$ cat config.mk
export PLATFORM = ihp-sg13g2
export DESIGN_NAME = sdram_burst_mover
export DESIGN_NICKNAME = d
export VERILOG_FILES = /design/src/rtl/sdram_burst_mover.sv
export SDC_FILE = /design/constraint.sdc
export NUM_CORES = 1
export LEC_CHECK = 0
export BUFFER_PORTS_ARGS = -buffer_cell sg13g2_buf_2
export CORE_ASPECT_RATIO = 1.5
export CORE_UTILIZATION = 60
export DETAILED_ROUTE_END_ITERATION = 10
export HOLD_SLACK_MARGIN = 0.03
export PLACE_DENSITY_LB_ADDON = 0.15
export SLEW_MARGIN = 20
export SYNTH_ARGS = -nofsm -noshare
export SYNTH_HDL_FRONTEND = slang
export SYNTH_SLANG_ARGS = --single-unit
$ cat constraint.sdc
create_clock -name clk -period 2.77 [get_ports clk]
set_clock_uncertainty 0.15 [all_clocks]
set_input_delay 0.4155 -clock clk [delete_from_list [all_inputs] [get_ports clk]]
set_output_delay 0.4155 -clock clk [all_outputs]
set_load 0.005 [all_outputs]
$ cat src/rtl/sdram_burst_mover.sv
// Start/done copy engine: a burst read master fills a FWFT FIFO and a burst
// write master drains it into the destination window.
//
//   state   | meaning
//   R_IDLE  | no words left to request
//   R_WAIT  | words left, not enough FIFO room for the next burst yet
//   R_REQ   | read burst presented, waiting for acceptance
//   W_IDLE  | waiting for enough FIFO words to cover the next write burst
//   W_BURST | write burst in progress, one beat per accepted cycle
module sdram_burst_mover #(
    parameter int DATA_W     = 16,
    parameter int ADDR_W     = 32,
    parameter int LEN_W      = 24,
    parameter int BURST_LEN  = 8,
    parameter int BC_W       = 7,
    parameter int FIFO_DEPTH = 32
) (
    input  logic              clk,
    input  logic              reset_n,
    input  logic              start,
    input  logic [ADDR_W-1:0] src_addr,
    input  logic [ADDR_W-1:0] dst_addr,
    input  logic [LEN_W-1:0]  len_words,
    output logic              busy,
    output logic              done,
    output logic [3:0]        status,
    output logic [ADDR_W-1:0] rd_address,
    output logic              rd_read,
    output logic [BC_W-1:0]   rd_burstcount,
    input  logic              rd_waitrequest,
    input  logic [DATA_W-1:0] rd_readdata,
    input  logic              rd_readdatavalid,
    output logic [ADDR_W-1:0] wr_address,
    output logic              wr_write,
    output logic [BC_W-1:0]   wr_burstcount,
    output logic [DATA_W-1:0] wr_writedata,
    input  logic              wr_waitrequest
);

    localparam int BYTES = DATA_W / 8;
    localparam int PTR_W = $clog2(FIFO_DEPTH);
    localparam int CNT_W = PTR_W + 1;
    localparam int SUM_W = CNT_W + 2;

    typedef enum logic [1:0] {R_IDLE, R_REQ, R_WAIT} r_state_t;
    typedef enum logic       {W_IDLE, W_BURST}       w_state_t;

    r_state_t          r_state_q, r_state_d;
    w_state_t          w_state_q, w_state_d;
    logic              start_q, start_d;
    logic              busy_q, busy_d;
    logic              done_q, done_d;
    logic [3:0]        bursts_q, bursts_d;
    logic [ADDR_W-1:0] rd_addr_q, rd_addr_d;
    logic [ADDR_W-1:0] wr_addr_q, wr_addr_d;
    logic [LEN_W-1:0]  words_left_rd_q, words_left_rd_d;
    logic [LEN_W-1:0]  words_left_wr_q, words_left_wr_d;
    logic [CNT_W-1:0]  outstanding_q, outstanding_d;
    logic [BC_W-1:0]   rd_bc_q, rd_bc_d;
    logic [BC_W-1:0]   wr_bc_q, wr_bc_d;
    logic [BC_W-1:0]   wr_beat_q, wr_beat_d;
    logic [PTR_W-1:0]  wr_ptr_q, wr_ptr_d;
    logic [PTR_W-1:0]  rd_ptr_q, rd_ptr_d;
    logic [CNT_W-1:0]  fifo_count_q, fifo_count_d;
    logic [DATA_W-1:0] fifo_mem_q [FIFO_DEPTH];

    logic              start_edge;
    logic [BC_W-1:0]   rd_n;
    logic [BC_W-1:0]   wr_m;
    logic              rd_room;
    logic              rd_accept;
    logic              push;
    logic              pop;

    assign start_edge = start && !start_q && !busy_q;
    assign rd_n = (words_left_rd_q >= LEN_W'(BURST_LEN)) ? BC_W'(BURST_LEN) : BC_W'(words_left_rd_q);
    assign wr_m = (words_left_wr_q >= LEN_W'(BURST_LEN)) ? BC_W'(BURST_LEN) : BC_W'(words_left_wr_q);

    // Room counts words already requested but not yet returned, so the FIFO cannot overflow.
    assign rd_room = (SUM_W'(fifo_count_q) + SUM_W'(outstanding_q) + SUM_W'(rd_n))
                     <= SUM_W'(FIFO_DEPTH);

    assign rd_accept = (r_state_q == R_REQ) && !rd_waitrequest;
    // Data returned with nothing outstanding belongs to a transfer aborted by reset.
    assign push      = rd_readdatavalid && (outstanding_q != '0);
    assign pop       = (w_state_q == W_BURST) && !wr_waitrequest;

    always_comb begin
        r_state_d       = r_state_q;
        w_state_d       = w_state_q;
        start_d         = start;
        busy_d          = busy_q;
        done_d          = done_q;
        bursts_d        = bursts_q;
        rd_addr_d       = rd_addr_q;
        wr_addr_d       = wr_addr_q;
        words_left_rd_d = words_left_rd_q;
        words_left_wr_d = words_left_wr_q;
        rd_bc_d         = rd_bc_q;
        wr_bc_d         = wr_bc_q;
        wr_beat_d       = wr_beat_q;

        if (start_edge) begin
            bursts_d = '0;
            done_d   = 1'b0;
            if (len_words == '0) begin
                done_d = 1'b1;
            end else begin
                busy_d          = 1'b1;
                rd_addr_d       = src_addr;
                wr_addr_d       = dst_addr;
                words_left_rd_d = len_words;
                words_left_wr_d = len_words;
            end
        end

        case (r_state_q)
            R_IDLE, R_WAIT: begin
                if (words_left_rd_q != '0) begin
                    if (rd_room) begin
                        r_state_d = R_REQ;
                        rd_bc_d   = rd_n;
                    end else begin
                        r_state_d = R_WAIT;
                    end
                end else begin
                    r_state_d = R_IDLE;
                end
            end
            R_REQ: begin
                if (!rd_waitrequest) begin
                    rd_addr_d       = rd_addr_q + ADDR_W'(rd_bc_q) * ADDR_W'(BYTES);
                    words_left_rd_d = words_left_rd_q - LEN_W'(rd_bc_q);
                    r_state_d       = R_IDLE;
                end
            end
            default: r_state_d = R_IDLE;
        endcase

        case (w_state_q)
            W_IDLE: begin
                if ((words_left_wr_q != '0) && (fifo_count_q >= CNT_W'(wr_m))) begin
                    w_state_d = W_BURST;
                    wr_bc_d   = wr_m;
                    wr_beat_d = '0;
                end
            end
            W_BURST: begin
                if (!wr_waitrequest) begin
                    wr_beat_d = wr_beat_q + BC_W'(1);
                    if (wr_beat_q == wr_bc_q - BC_W'(1)) begin
                        wr_addr_d       = wr_addr_q + ADDR_W'(wr_bc_q) * ADDR_W'(BYTES);
                        words_left_wr_d = words_left_wr_q - LEN_W'(wr_bc_q);
                        bursts_d        = bursts_q + 4'd1;
                        w_state_d       = W_IDLE;
                        if (words_left_wr_q == LEN_W'(wr_bc_q)) begin
                            busy_d = 1'b0;
                            done_d = 1'b1;
                        end
                    end
                end
            end
            default: w_state_d = W_IDLE;
        endcase
    end

    always_comb begin
        outstanding_d = outstanding_q;
        if (rd_accept) outstanding_d = outstanding_d + CNT_W'(rd_bc_q);
        if (push)      outstanding_d = outstanding_d - CNT_W'(1);

        wr_ptr_d     = push ? wr_ptr_q + PTR_W'(1) : wr_ptr_q;
        rd_ptr_d     = pop  ? rd_ptr_q + PTR_W'(1) : rd_ptr_q;
        fifo_count_d = fifo_count_q;
        if (push) fifo_count_d = fifo_count_d + CNT_W'(1);
        if (pop)  fifo_count_d = fifo_count_d - CNT_W'(1);
    end

    always_ff @(posedge clk or negedge reset_n) begin
        if (!reset_n) begin
            r_state_q       <= R_IDLE;
            w_state_q       <= W_IDLE;
            start_q         <= 1'b0;
            busy_q          <= 1'b0;
            done_q          <= 1'b0;
            bursts_q        <= '0;
            rd_addr_q       <= '0;
            wr_addr_q       <= '0;
            words_left_rd_q <= '0;
            words_left_wr_q <= '0;
            outstanding_q   <= '0;
            rd_bc_q         <= '0;
            wr_bc_q         <= '0;
            wr_beat_q       <= '0;
            wr_ptr_q        <= '0;
            rd_ptr_q        <= '0;
            fifo_count_q    <= '0;
        end else begin
            r_state_q       <= r_state_d;
            w_state_q       <= w_state_d;
            start_q         <= start_d;
            busy_q          <= busy_d;
            done_q          <= done_d;
            bursts_q        <= bursts_d;
            rd_addr_q       <= rd_addr_d;
            wr_addr_q       <= wr_addr_d;
            words_left_rd_q <= words_left_rd_d;
            words_left_wr_q <= words_left_wr_d;
            outstanding_q   <= outstanding_d;
            rd_bc_q         <= rd_bc_d;
            wr_bc_q         <= wr_bc_d;
            wr_beat_q       <= wr_beat_d;
            wr_ptr_q        <= wr_ptr_d;
            rd_ptr_q        <= rd_ptr_d;
            fifo_count_q    <= fifo_count_d;
        end
    end

    always_ff @(posedge clk) begin
        if (push) fifo_mem_q[wr_ptr_q] <= rd_readdata;
    end

    always_ff @(posedge clk) begin
        if (reset_n) begin
            assert (!(push && !pop && (fifo_count_q == CNT_W'(FIFO_DEPTH))));
            assert (!(pop && (fifo_count_q == '0)));
        end
    end

    assign busy          = busy_q;
    assign done          = done_q;
    assign status        = bursts_q;
    assign rd_read       = (r_state_q == R_REQ);
    assign rd_address    = rd_addr_q;
    assign rd_burstcount = rd_bc_q;
    assign wr_write      = (w_state_q == W_BURST);
    assign wr_address    = wr_addr_q;
    assign wr_burstcount = wr_bc_q;
    assign wr_writedata  = wr_write ? fifo_mem_q[rd_ptr_q] : '0;

endmodule

==> results by group, run 1 <==
Status
  – Outcome: complete, but fails checks
  – Violated checks: fanout limit

Run
  – Max-cap viol count: 0

Power
  – Total power: 0.0388 W
  – Peak supply drop: 12.1 mV
  – Leakage: 2300 nW
  – Power density over the cells: 539 nW/um^2

Yosys
  – Compound-gate portion of the synthesized area: 5.24%
  – Largest family of logic cells by synthesized area: multiplexers
  – Warnings from Yosys: 1
  – Synthesized flop and latch total: 671
  – Cells after synthesis: 2750
  – Cell area after synthesis: 61000 sq um
  – Sequential fraction of the synthesis area: 53.9%
  – Synth unique cells: 37
  – Multiplexer share of the synthesized area: 25.7%
  – Simple-Gate Fraction of Synth Area: 8.63%
  – Ys flop type: dfrbpq_1
  – Post-Syn Area per Cell: 22.2 sq um
  – Post-synthesis xor/xnor area fraction: 1.40%

Final layout
  – Final core occ: 71.8%
  – Sequential cell area: 32900 sq um
  – Share of layout cells above drive strength 1: 10.6%
  – Area occupied by multi-input gates: 25000 sq um
  – Layout area overhead: 18.0%
  – Layout Nets: 3705
  – Filler cells: 4137
  – Antenna cells: 0

STA
  – TNS Setup: 0 ns
  – Fin crit share: 89.8%
  – Worst relative slew slack: 78.0%
  – Max-fanout violation count: 1
  – Fmax: 402 MHz
  – Setup-failing EPs final: 0
  – Tightest Pin Transition: 0.552 ns
  – Crit path time final: 2.49 ns
  – Final hold vios: 0
  – RSZ-0062 raised after global routing: no
  – Fin worst setup slack: 0.281 ns
  – Slew Viols, Final: 0

Worst setup path
  – CP arrival: 1.92 ns
  – Setup Crit Path Kind: reg2out
  – CP endpoint kind: primary output
  – FF-to-FF path depth: 9
  – CP Launch Type: flip-flop
  – Flop-to-flop setup slack: 0.35 ns
  – Worst Path Max Fanout: 8
  – Crit path to: wr_writedata[15]
  – Reg-to-reg startpoint: words_left_rd_q[13]
  – WP data required: 2.20 ns
  – Reg2Reg Capture Point: rd_burstcount[3]
  – Setup crit start: rd_ptr_q[1]

Floorplan
  – Area of the die: 126000 sq um
  – Initial core utilization: 60.9%
  – Ports: 212
  – Tap cells: 0
  – # rows: 102
  – Die Span X: 295 microns
  – Chip Height: 426 microns
  – Core Region: 100000 sq um

GRT
  – Number of global-route vias before repair: 24486
  – Grt ovf: 0
  – All-Layer GR Usage: 12.4%
  – First-pass GRT wire length: 184 mm
  – Largest net degree at the start of global routing: 17
  – Initial antenna violation count: 0

CTS
  – CTS tree: built
  – Worst-Skew Late Latency: 0.34 ns
  – Clock Tree Root: buf_16
  – Number of CTS-inserted buffers: 101
  – Htree depth: 4
  – TritonCTS Sinks: 671
  – Bufs on Longest Clock Path: 3
  – Clock Pin Slew Worst Setup and Hold Paths: 0.02 ns

Route
  – Final ANT Viol Nets: 0
  – DRT Pass-1 Iters: 5
  – Post-DR vias/cell: 6.57
  – Routed length per instance: 33.8 microns
  – Drt drc: 0
  – 1st-iter DRT viols: 1499
  – DR vias: 23678
  – WL final: 122 mm

Place
  – Final GP Congestion: 0.574
  – Port bufs: 205
  – Place WS: 0.391 ns
  – Hpwl dp: 93.3 mm

Hold path
  – Hold depth: 3
  – Hold path start: dst_addr[29]
  – Min-delay worst type: in2reg
area by class of cell:
class | instances | share of cell area [%]
clock buffers | 113 | 7.12
multi-input cells | 1655 | 34.7
inverters | 103 | 0.794
tie cells | 518 | 5.22
repair buffers | 545 | 6.47
flip-flops and latches | 671 | 45.6
clock inverters | 1 | 0.00756
metrics by stage:
step / hold WS, ns / instance area, sq um / std cells
floorplan: 0.110 / 64800 / 3266
global placement: 0.121 / 66800 / 3490
detailed placement: 0.137 / 66800 / 3490
CTS: 0.0338 / 72000 / 3605
global route: 0.0368 / 72000 / 3606
finish: 0.0997 / 72000 / 3606
how the worst min path moves through the flow:
| stage | to | slack (ns) |
|---|---|---|
| after floorplan | rd_ptr_q[3] | 0.11 |
| after detailed placement | words_left_rd_q[19] | 0.14 |
| after CTS | wr_address[16] | 0.03 |
| final | wr_address[29] | 0.1 |
| after global placement | rd_ptr_q[3] | 0.12 |
| after global routing | wr_address[5] | 0.04 |
layer usage:
metal / GRT usage, % / wire (microns) / vias up
Metal3: 16.9 / 47500 / 676
Metal4: 0.582 / 5090 / 11
Metal1: - / - / 11722
Metal2: 33.8 / 69200 / 11269
Metal5: 0 / 65 / -
worst max-delay path, cell delays in order, from the launching register on:
cell and delay [ns]:
dfrbpq_1 0.20, buf_1 0.27, buf_1 0.32, mux4_1 0.19, mux4_1 0.27, nand2b_1 0.10, a21oi_1 0.12, buf_2 0.11
where the power goes:
part / internal, W / switching (W)
combinational: 0.00587 / 0.00427
sequential: 0.0183 / 0.00154
clock: 0.00591 / 0.00292
total: 0.0301 / 0.00873
what timing repair did:
item / 4_1_cts / 5_1_grt
endpoints found under the setup margin: 0 / 1
endpoints found under the hold margin: 1 / 1
hold buffers: 1 / 1
setup buffers: 0 / 0
resized for setup: 0 / 1
synth_stat cells, types with 12 or more instances:
cell      number  area (sq um)
nor2b_1       17           154
buf_1        236          1710
a22oi_1       29           315
nand2b_1      34           308
inv_1        101           550
and2_1        27           245
nand4_1       27           294
nor3_1        55           499
o21ai_1      124          1120
xor2_1        16           232
buf_2         76           689
nand3b_1      12           152
a21o_1        17           216
and3_1        15           191
nor4_1        20           218
a221oi_1      49           711
dfrbpq_1     671         32900
xnor2_1       43           624
nand2_1      129           936
mux4_1       160          6100
mux2_1       529          9600
nand3_1       76           689
a21oi_1       90           816
nor2_1       145          1050
or2_1         16           145
registers in the layout, indices dropped and copies added (netlist names), 5 cells and up:
name             cells
outstanding_q        6
rd_ptr_q             5
rd_address          32
words_left_rd_q     24
fifo_mem_q         512
words_left_wr_q     24
fifo_count_q         6
wr_ptr_q             5
wr_address          32
wr_beat_q            7
cells in the final DEF, fill, tap and decap left out, types with 27 or more instances in the layout:
| cell | instances |
|---|---|
| a21oi_1 | 90 |
| a221oi_1 | 49 |
| a22oi_1 | 29 |
| and2_1 | 27 |
| buf_1 | 286 |
| buf_16 | 113 |
| buf_2 | 235 |
| dfrbpq_1 | 670 |
| inv_1 | 102 |
| mux2_1 | 529 |
| mux4_1 | 160 |
| nand2_1 | 129 |
| nand2b_1 | 34 |
| nand3_1 | 76 |
| nand4_1 | 27 |
| nor2_1 | 145 |
| nor3_1 | 55 |
| o21ai_1 | 124 |
| tiehi | 512 |
| xnor2_1 | 43 |
cell families (layout without fill, tap and decap cells):
group	Yosys count	count (layout)
muxes	689	689
DFF	671	671
and+or+nand+nor	597	597
buffers and inverters	422	762
AOI/OAI and AO/OA	310	310
xor gates and xnor gates	59	59
other	2	518
No activity file was read; power rests on OpenSTA's default activity.
==> run 2, diff against run 1 <==
CORE_ASPECT_RATIO = unset   (was 1.5)
SLEW_MARGIN = 15   (was 20)
==> run 2 against run 1 <==
The flow still finishes with violations (fanout limit). Register-to-register slack about the same. First-iteration DRC count fell by 13%. Die area fell by 0.37%. Cell area fell by 0.19%. Largest cell class unchanged.
==> results by group, run 2 (same netlist as run 1, synthesis figures left out) <==
Final layout
  – Share of layout cells above drive strength 1: 10.4% (-0.17 points)
  – Layout area overhead: 17.8%
  – Sequential cell area: 32900 sq um (about the same)
  – Commonest non-fill, non-tap cell in the layout: dfrbpq_1
  – Antenna cells: 0 (unchanged)
  – Layout Nets: 3698 (-0.19%)
  – Most frequent cells in the layout: dfrbpq_1, mux2_1, tiehi
  – Most flops, register: fifo_mem_q
  – Max FFs per register: 512 (unchanged)
  – Area occupied by multi-input gates: 25000 sq um (unchanged)
  – Filler cells: 4115 (-0.53%)

Hold path
  – Min-delay worst type: in2reg
  – Hold depth: 3 (unchanged)
  – Hold path start: len_words[14]
  – Worst hold path endpoint: words_left_wr_q[14]

GRT
  – Number of global-route vias before repair: 24295 (-0.78%)
  – Grt ovf: 0 (unchanged)
  – Initial antenna violation count: 0 (unchanged)
  – First-pass GRT wire length: 179 mm (-2.7%)
  – All-Layer GR Usage: 12.0% (-0.42 points)
  – Largest net degree at the start of global routing: 17 (unchanged)

Worst setup path
  – Worst Path Max Fanout: 8 (unchanged)
  – Setup Crit Path Kind: reg2out
  – CP arrival: 2.01 ns (+0.09 ns)
  – CP Cell Sequence: buf_8 > buf_2 > buf_8 > mux4_1 > mux4_1 > nand2b_1 > a21oi_1 > buf_2
  – Slowest cell delay on critical path: 0.38 ns (+0.06 ns)
  – CP endpoint kind: primary output
  – FF-to-FF path depth: 9 (unchanged)
  – Flop-to-flop setup slack: 0.36 ns (about the same)
  – Reg-to-reg startpoint: rd_burstcount[2]
  – Slowest CP cell: dfrbpq_1
  – WP data required: 2.20 ns (about the same)
  – Worst path buffer plus inverter count: 4 (+1)
  – Cell family with most CP delay: buffers and inverters
  – Reg2Reg Capture Point: rd_address[31]
  – CP Launch Type: flip-flop

CTS
  – CTS resizes: 0 (unchanged)
  – CTS tree: built
  – Clock Pin Slew Worst Setup and Hold Paths: 0.02 ns (about the same)
  – Clock Tree Root: buf_16
  – Worst-Skew Late Latency: 0.34 ns (about the same)
  – Htree depth: 4 (unchanged)
  – Bufs on Longest Clock Path: 3 (unchanged)
  – Hold_buf cts: 6 (+5)
  – TritonCTS Sinks: 671 (unchanged)
  – Number of CTS-inserted buffers: 101 (unchanged)
  – Buffer count from post-CTS setup fixing: 0 (unchanged)

Power
  – Peak supply drop: 5.55 mV (-54%)
  – Leakage: 2370 nW (+2.9%)
  – Power density over the cells: 537 nW/um^2 (-0.51%)

STA
  – Max-fanout violation count: 1 (unchanged)
  – Worst hold margin: 0.0972 ns (-0.00251 ns)
  – TNS Setup: 0 ns (unchanged)
  – Final hold vios: 0 (unchanged)
  – Fmax: 388 MHz (-3.4%)
  – Tightest Pin Transition: 0.570 ns (+0.0182 ns)
  – Worst relative slew slack: 77.2% (-0.73 points)
  – Crit path time final: 2.58 ns (+0.0888 ns)
  – Setup-failing EPs final: 0 (unchanged)
  – Fin crit share: 93.1% (+3.2 points)
  – Slew Viols, Final: 0 (unchanged)
  – RSZ-0062 raised after global routing: no

Place
  – Port bufs: 205 (unchanged)
  – Hpwl dp: 88.6 mm (-5.1%)
  – Final GP Congestion: 0.566 (-1.4%)

Floorplan
  – Chip Height: 354 microns (-17%)
  – Tap cells: 0 (unchanged)
  – Initial core utilization: 60.4% (-0.45 points)
  – Core Region: 101000 sq um (+0.74%)
  – Area of the die: 125000 sq um (-0.37%)
  – # rows: 84 (-18%)
  – Ports: 212 (unchanged)
  – Die Span X: 354 microns (+20%)

Route
  – Routed length per instance: 32.5 microns (-3.8%)
  – Metal2 wire length: 61.2 mm (-12%)
  – Final ANT Viol Nets: 0 (unchanged)
  – DR vias: 23271 (-1.7%)
  – Post-DR vias/cell: 6.47 (-1.5%)
  – DRT Pass-1 Iters: 5 (unchanged)
  – Wire length on Metal4: 4.31 mm (-15%)
  – Drt drc: 0 (unchanged)
  – WL final: 117 mm (-4.0%)
  – 1st-iter DRT viols: 1298 (-13%)
  – Metal3 Routed Length: 51.4 mm (+8.3%)

Run
  – Max-cap viol count: 0 (unchanged)

Status
  – Outcome: complete, but fails checks
  – Violated checks: fanout limit
-- run 2: worst register-to-register path, delay by kind of cell, from the launching register on --
kind / cells / stage delay [ns]
AO/OA/AOI/OAI: 4 / 0.69
buffers and inverters: 1 / 0.08
flip-flops: 1 / 0.27
AND/OR/NAND/NOR: 4 / 1.10
-- run 2: power by group --
| group | internal [W] | switching, W |
|---|---|---|
| Sequential | 0.0183 | 0.00155 |
| Clock | 0.00592 | 0.00293 |
| Combinational | 0.00583 | 0.00402 |
-- run 2: how the worst max path moves through the flow --
| stage | from | endpoint | slack (ns) | cells after the start |
|---|---|---|---|---|
| 3_5_place_dp | rd_burstcount[2] | rd_address[31] | 0.44 | 9 |
| 6_report | rd_ptr_q[0] | wr_writedata[10] | 0.19 | 8 |
| 2_1_floorplan | rd_ptr_q[0] | wr_writedata[10] | 0.80 | 7 |
| 3_3_place_gp | rd_burstcount[2] | rd_address[31] | 0.51 | 9 |
| 4_1_cts | rd_ptr_q[0] | wr_writedata[12] | 0.09 | 7 |
| 5_1_grt | rd_ptr_q[0] | wr_writedata[11] | 0.02 | 7 |
-- run 2: through the flow --
step | setup WS, ns | area, sq um | util (%) | std cells | power [W]
5_1_grt | 0.0181 | 71900 | 71.1 | 3599 | 0.0400
3_3_place_gp | 0.510 | 66600 | 66.0 | 3479 | 0.0294
2_1_floorplan | 0.804 | 64800 | - | 3266 | 0.0270
3_5_place_dp | 0.443 | 66600 | 66.0 | 3479 | 0.0297
6_report | 0.192 | 71900 | 71.1 | 3599 | 0.0386
4_1_cts | 0.0886 | 71900 | 71.1 | 3599 | 0.0387
-- run 2: metal layers --
metal	part of all wire (%)	GRT usage, %	up-vias
Metal5	0.047	0	-
Metal4	3.7	0.427	11
Metal3	44	18.9	682
Metal2	52	29.6	10886
Metal1	-	-	11692
-- run 2: cell type report --
cell class	instances	share of cell area (%)
sequential	671	45.7
clock buffer	113	7.13
tie	518	5.23
inverter	103	0.795
clock inverter	1	0.00757
timing repair buffer	538	6.29
multi-input combinational	1655	34.8
==> run 3, diff against run 2 <==
CORE_ASPECT_RATIO = 0.9   (was unset)
HOLD_SLACK_MARGIN = unset   (was 0.03)
PLACE_DENSITY = 0.82   (was unset)
PLACE_DENSITY_LB_ADDON = unset   (was 0.15)
==> run 3 against run 2 <==
The run still ends with fanout limit unresolved. Largest cell class unchanged. Register-to-register slack worse by 0.06 ns. Global-route usage is 0.15 points higher. Highest routed layer unchanged. Largest power group unchanged. Cell count is 0.28% lower. Critical endpoint is now wr_writedata[0]. Critical path depth is 1 lower. Power is 0.41% higher.
==> results by group, run 3 (same netlist as run 1, synthesis figures left out) <==
STA
  – Fin worst setup slack: 0.244 ns (+0.0516 ns)
  – Fin crit share: 91.2% (-1.9 points)
  – Final hold vios: 0 (unchanged)
  – TNS Setup: 0 ns (unchanged)
  – Slew Viols, Final: 0 (unchanged)
  – Worst relative slew slack: 76.9% (-0.39 points)
  – Tightest Pin Transition: 0.580 ns (+0.00967 ns)
  – RSZ-0062 raised after global routing: no
  – Crit path time final: 2.53 ns (-0.0516 ns)
  – Max-fanout violation count: 1 (unchanged)
  – Setup-failing EPs final: 0 (unchanged)
  – Fmax: 396 MHz (+2.0%)

Floorplan
  – Initial core utilization: 60.9% (+0.52 points)
  – # rows: 79 (-6.0%)
  – Area of the die: 125000 sq um (about the same)
  – Chip Height: 338 microns (-4.6%)
  – Core Region: 100000 sq um (-0.85%)
  – Tap cells: 0 (unchanged)
  – Die Span X: 371 microns (+4.9%)
  – Ports: 212 (unchanged)

CTS
  – Buffer count from post-CTS setup fixing: 0 (unchanged)
  – TritonCTS Sinks: 671 (unchanged)
  – Htree depth: 4 (unchanged)
  – Bufs on Longest Clock Path: 3 (unchanged)
  – Clock Pin Slew Worst Setup and Hold Paths: 0.02 ns (about the same)
  – Worst-Skew Late Latency: 0.35 ns (about the same)
  – CTS tree: built
  – Number of CTS-inserted buffers: 101 (unchanged)
  – Clock Tree Root: buf_16

Power
  – Switching power total: 0.00865 W (+1.8%)
  – Power density over the cells: 540 nW/um^2 (+0.53%)
  – Peak supply drop: 13.5 mV (+140%)
  – Net Sw Frac: 22.3% (+0.29 points)
  – Comb power frac: 25.7% (+0.2 points)
  – Internal power: 0.0301 W (about the same)
  – Total power: 0.0387 W (+0.41%)
  – Sequential share of power: 51.4% (about the same)
  – Clock power frac: 22.8% (about the same)
  – Leakage: 2340 nW (-1.4%)

Final layout
  – Layout Nets: 3688 (-0.27%)
  – Most flops, register: fifo_mem_q
  – Commonest non-fill, non-tap cell in the layout: dfrbpq_1
  – Antenna cells: 0 (unchanged)
  – Layout area overhead: 17.6%
  – Most frequent cells in the layout: dfrbpq_1, mux2_1, tiehi
  – Share of layout cells above drive strength 1: 10.6% (+0.11 points)
  – Max FFs per register: 512 (unchanged)
  – Final core occ: 71.7% (+0.52 points)

Route
  – DR vias: 23699 (+1.8%)
  – Routed length per instance: 33.1 microns (+1.8%)
  – WL final: 119 mm (+1.5%)
  – Post-DR vias/cell: 6.60 (+2.1%)
  – 1st-iter DRT viols: 1633 (+26%)
  – DRT Pass-1 Iters: 5 (unchanged)
  – Drt drc: 0 (unchanged)
  – Final ANT Viol Nets: 0 (unchanged)

GRT
  – First-pass GRT wire length: 181 mm (+0.94%)
  – Largest net degree at the start of global routing: 17 (unchanged)
  – Initial antenna violation count: 0 (unchanged)
  – Grt ovf: 0 (unchanged)
  – All-Layer GR Usage: 12.1% (+0.15 points)
  – Number of global-route vias before repair: 24717 (+1.7%)

Worst setup path
  – WP data required: 2.20 ns (about the same)
  – CP endpoint kind: primary output
  – CP arrival: 1.96 ns (-0.05 ns)
  – Worst Path Max Fanout: 8 (unchanged)
  – CP Launch Type: flip-flop
  – Setup Crit Path Kind: reg2out

Place
  – Final GP Congestion: 0.485 (-14%)
  – Port bufs: 205 (unchanged)
  – Hpwl dp: 89.6 mm (+1.2%)
  – Place WS: 0.379 ns (-0.0640 ns)

Run
  – Max-cap viol count: 0 (unchanged)

Status
  – Outcome: complete, but fails checks
  – Violated checks: fanout limit

Hold path
  – Min-delay worst type: in2reg
run 3: changes by cell type in the layout (fill, tap and decap cells not counted), sizes merged:
cell and change:
buf -5, dlygate4sd3 -5
run 3: timing repair:
| action | 4_1_cts | 5_1_grt |
|---|---|---|
| setup endpoints to repair | 0 | 0 |
| hold buffers | 1 | 0 |
| hold endpoints to repair | 1 | 0 |
| gates resized for setup | 0 | 0 |
run 3: worst paths after layout:
kind / from / endpoint / slack, ns / depth (start not counted)
worst max-delay path: rd_ptr_q[0] / wr_writedata[0] / 0.24 / 7
worst min-delay path: dst_addr[16] / wr_address[16] / 0.09 / 3
worst max register to register: wr_burstcount[2] / words_left_wr_q[5] / 0.30 / 12
worst min register to register: words_left_rd_q[22] / words_left_rd_q[22] / 0.15 / 2
max in group asynchronous: reset_n / rd_ptr_q[4] / 1.54 / 4
min in group asynchronous: reset_n / rd_address[29] / 0.31 / 2
run 3: power groups by stage:
stage | Sequential (W) | Combinational (W) | Clock [W]
finish | 0.0199 | 0.00997 | 0.00884
global route | 0.0202 | 0.0107 | 0.00919
CTS | 0.0199 | 0.00995 | 0.00886
floorplan | 0.0192 | 0.00781 | 0
global placement | 0.0198 | 0.00954 | 0
detailed placement | 0.0200 | 0.00979 | 0
run 3: worst max-delay path: stages, from the launching register on:
cell and delay, ns:
dfrbpq_1 0.29, buf_2 0.25, buf_2 0.28, mux4_1 0.31, mux4_1 0.23, nand2b_1 0.07, a21oi_1 0.09, buf_2 0.10
run 3: metal layers:
layer | GRT usage (%) | wire [microns]
Metal4 | 0.511 | 4930
Metal5 | 0 | 115
Metal3 | 18.4 | 50300
Metal2 | 30.8 | 63400
run 3: cell type report:
class                   count  area (sq um)
inverters                 103           572
repair buffers            528          4440
flip-flops and latches    671         32900
multi-input cells        1655         25000
clock inverters             1          5.44
clock buffers             113          5130
fillers                  3947         28400
tie cells                 518          3760
run 3: through the flow:
| stage | std cells | instance area, sq um | hold WS [ns] |
|---|---|---|---|
| after detailed placement | 3474 | 66600 | 0.140 |
| after floorplan | 3266 | 64800 | 0.110 |
| after global placement | 3474 | 66600 | 0.120 |
| after CTS | 3589 | 71800 | 0.0409 |
| final | 3589 | 71800 | 0.0854 |
| after global routing | 3589 | 71800 | 0.00137 |
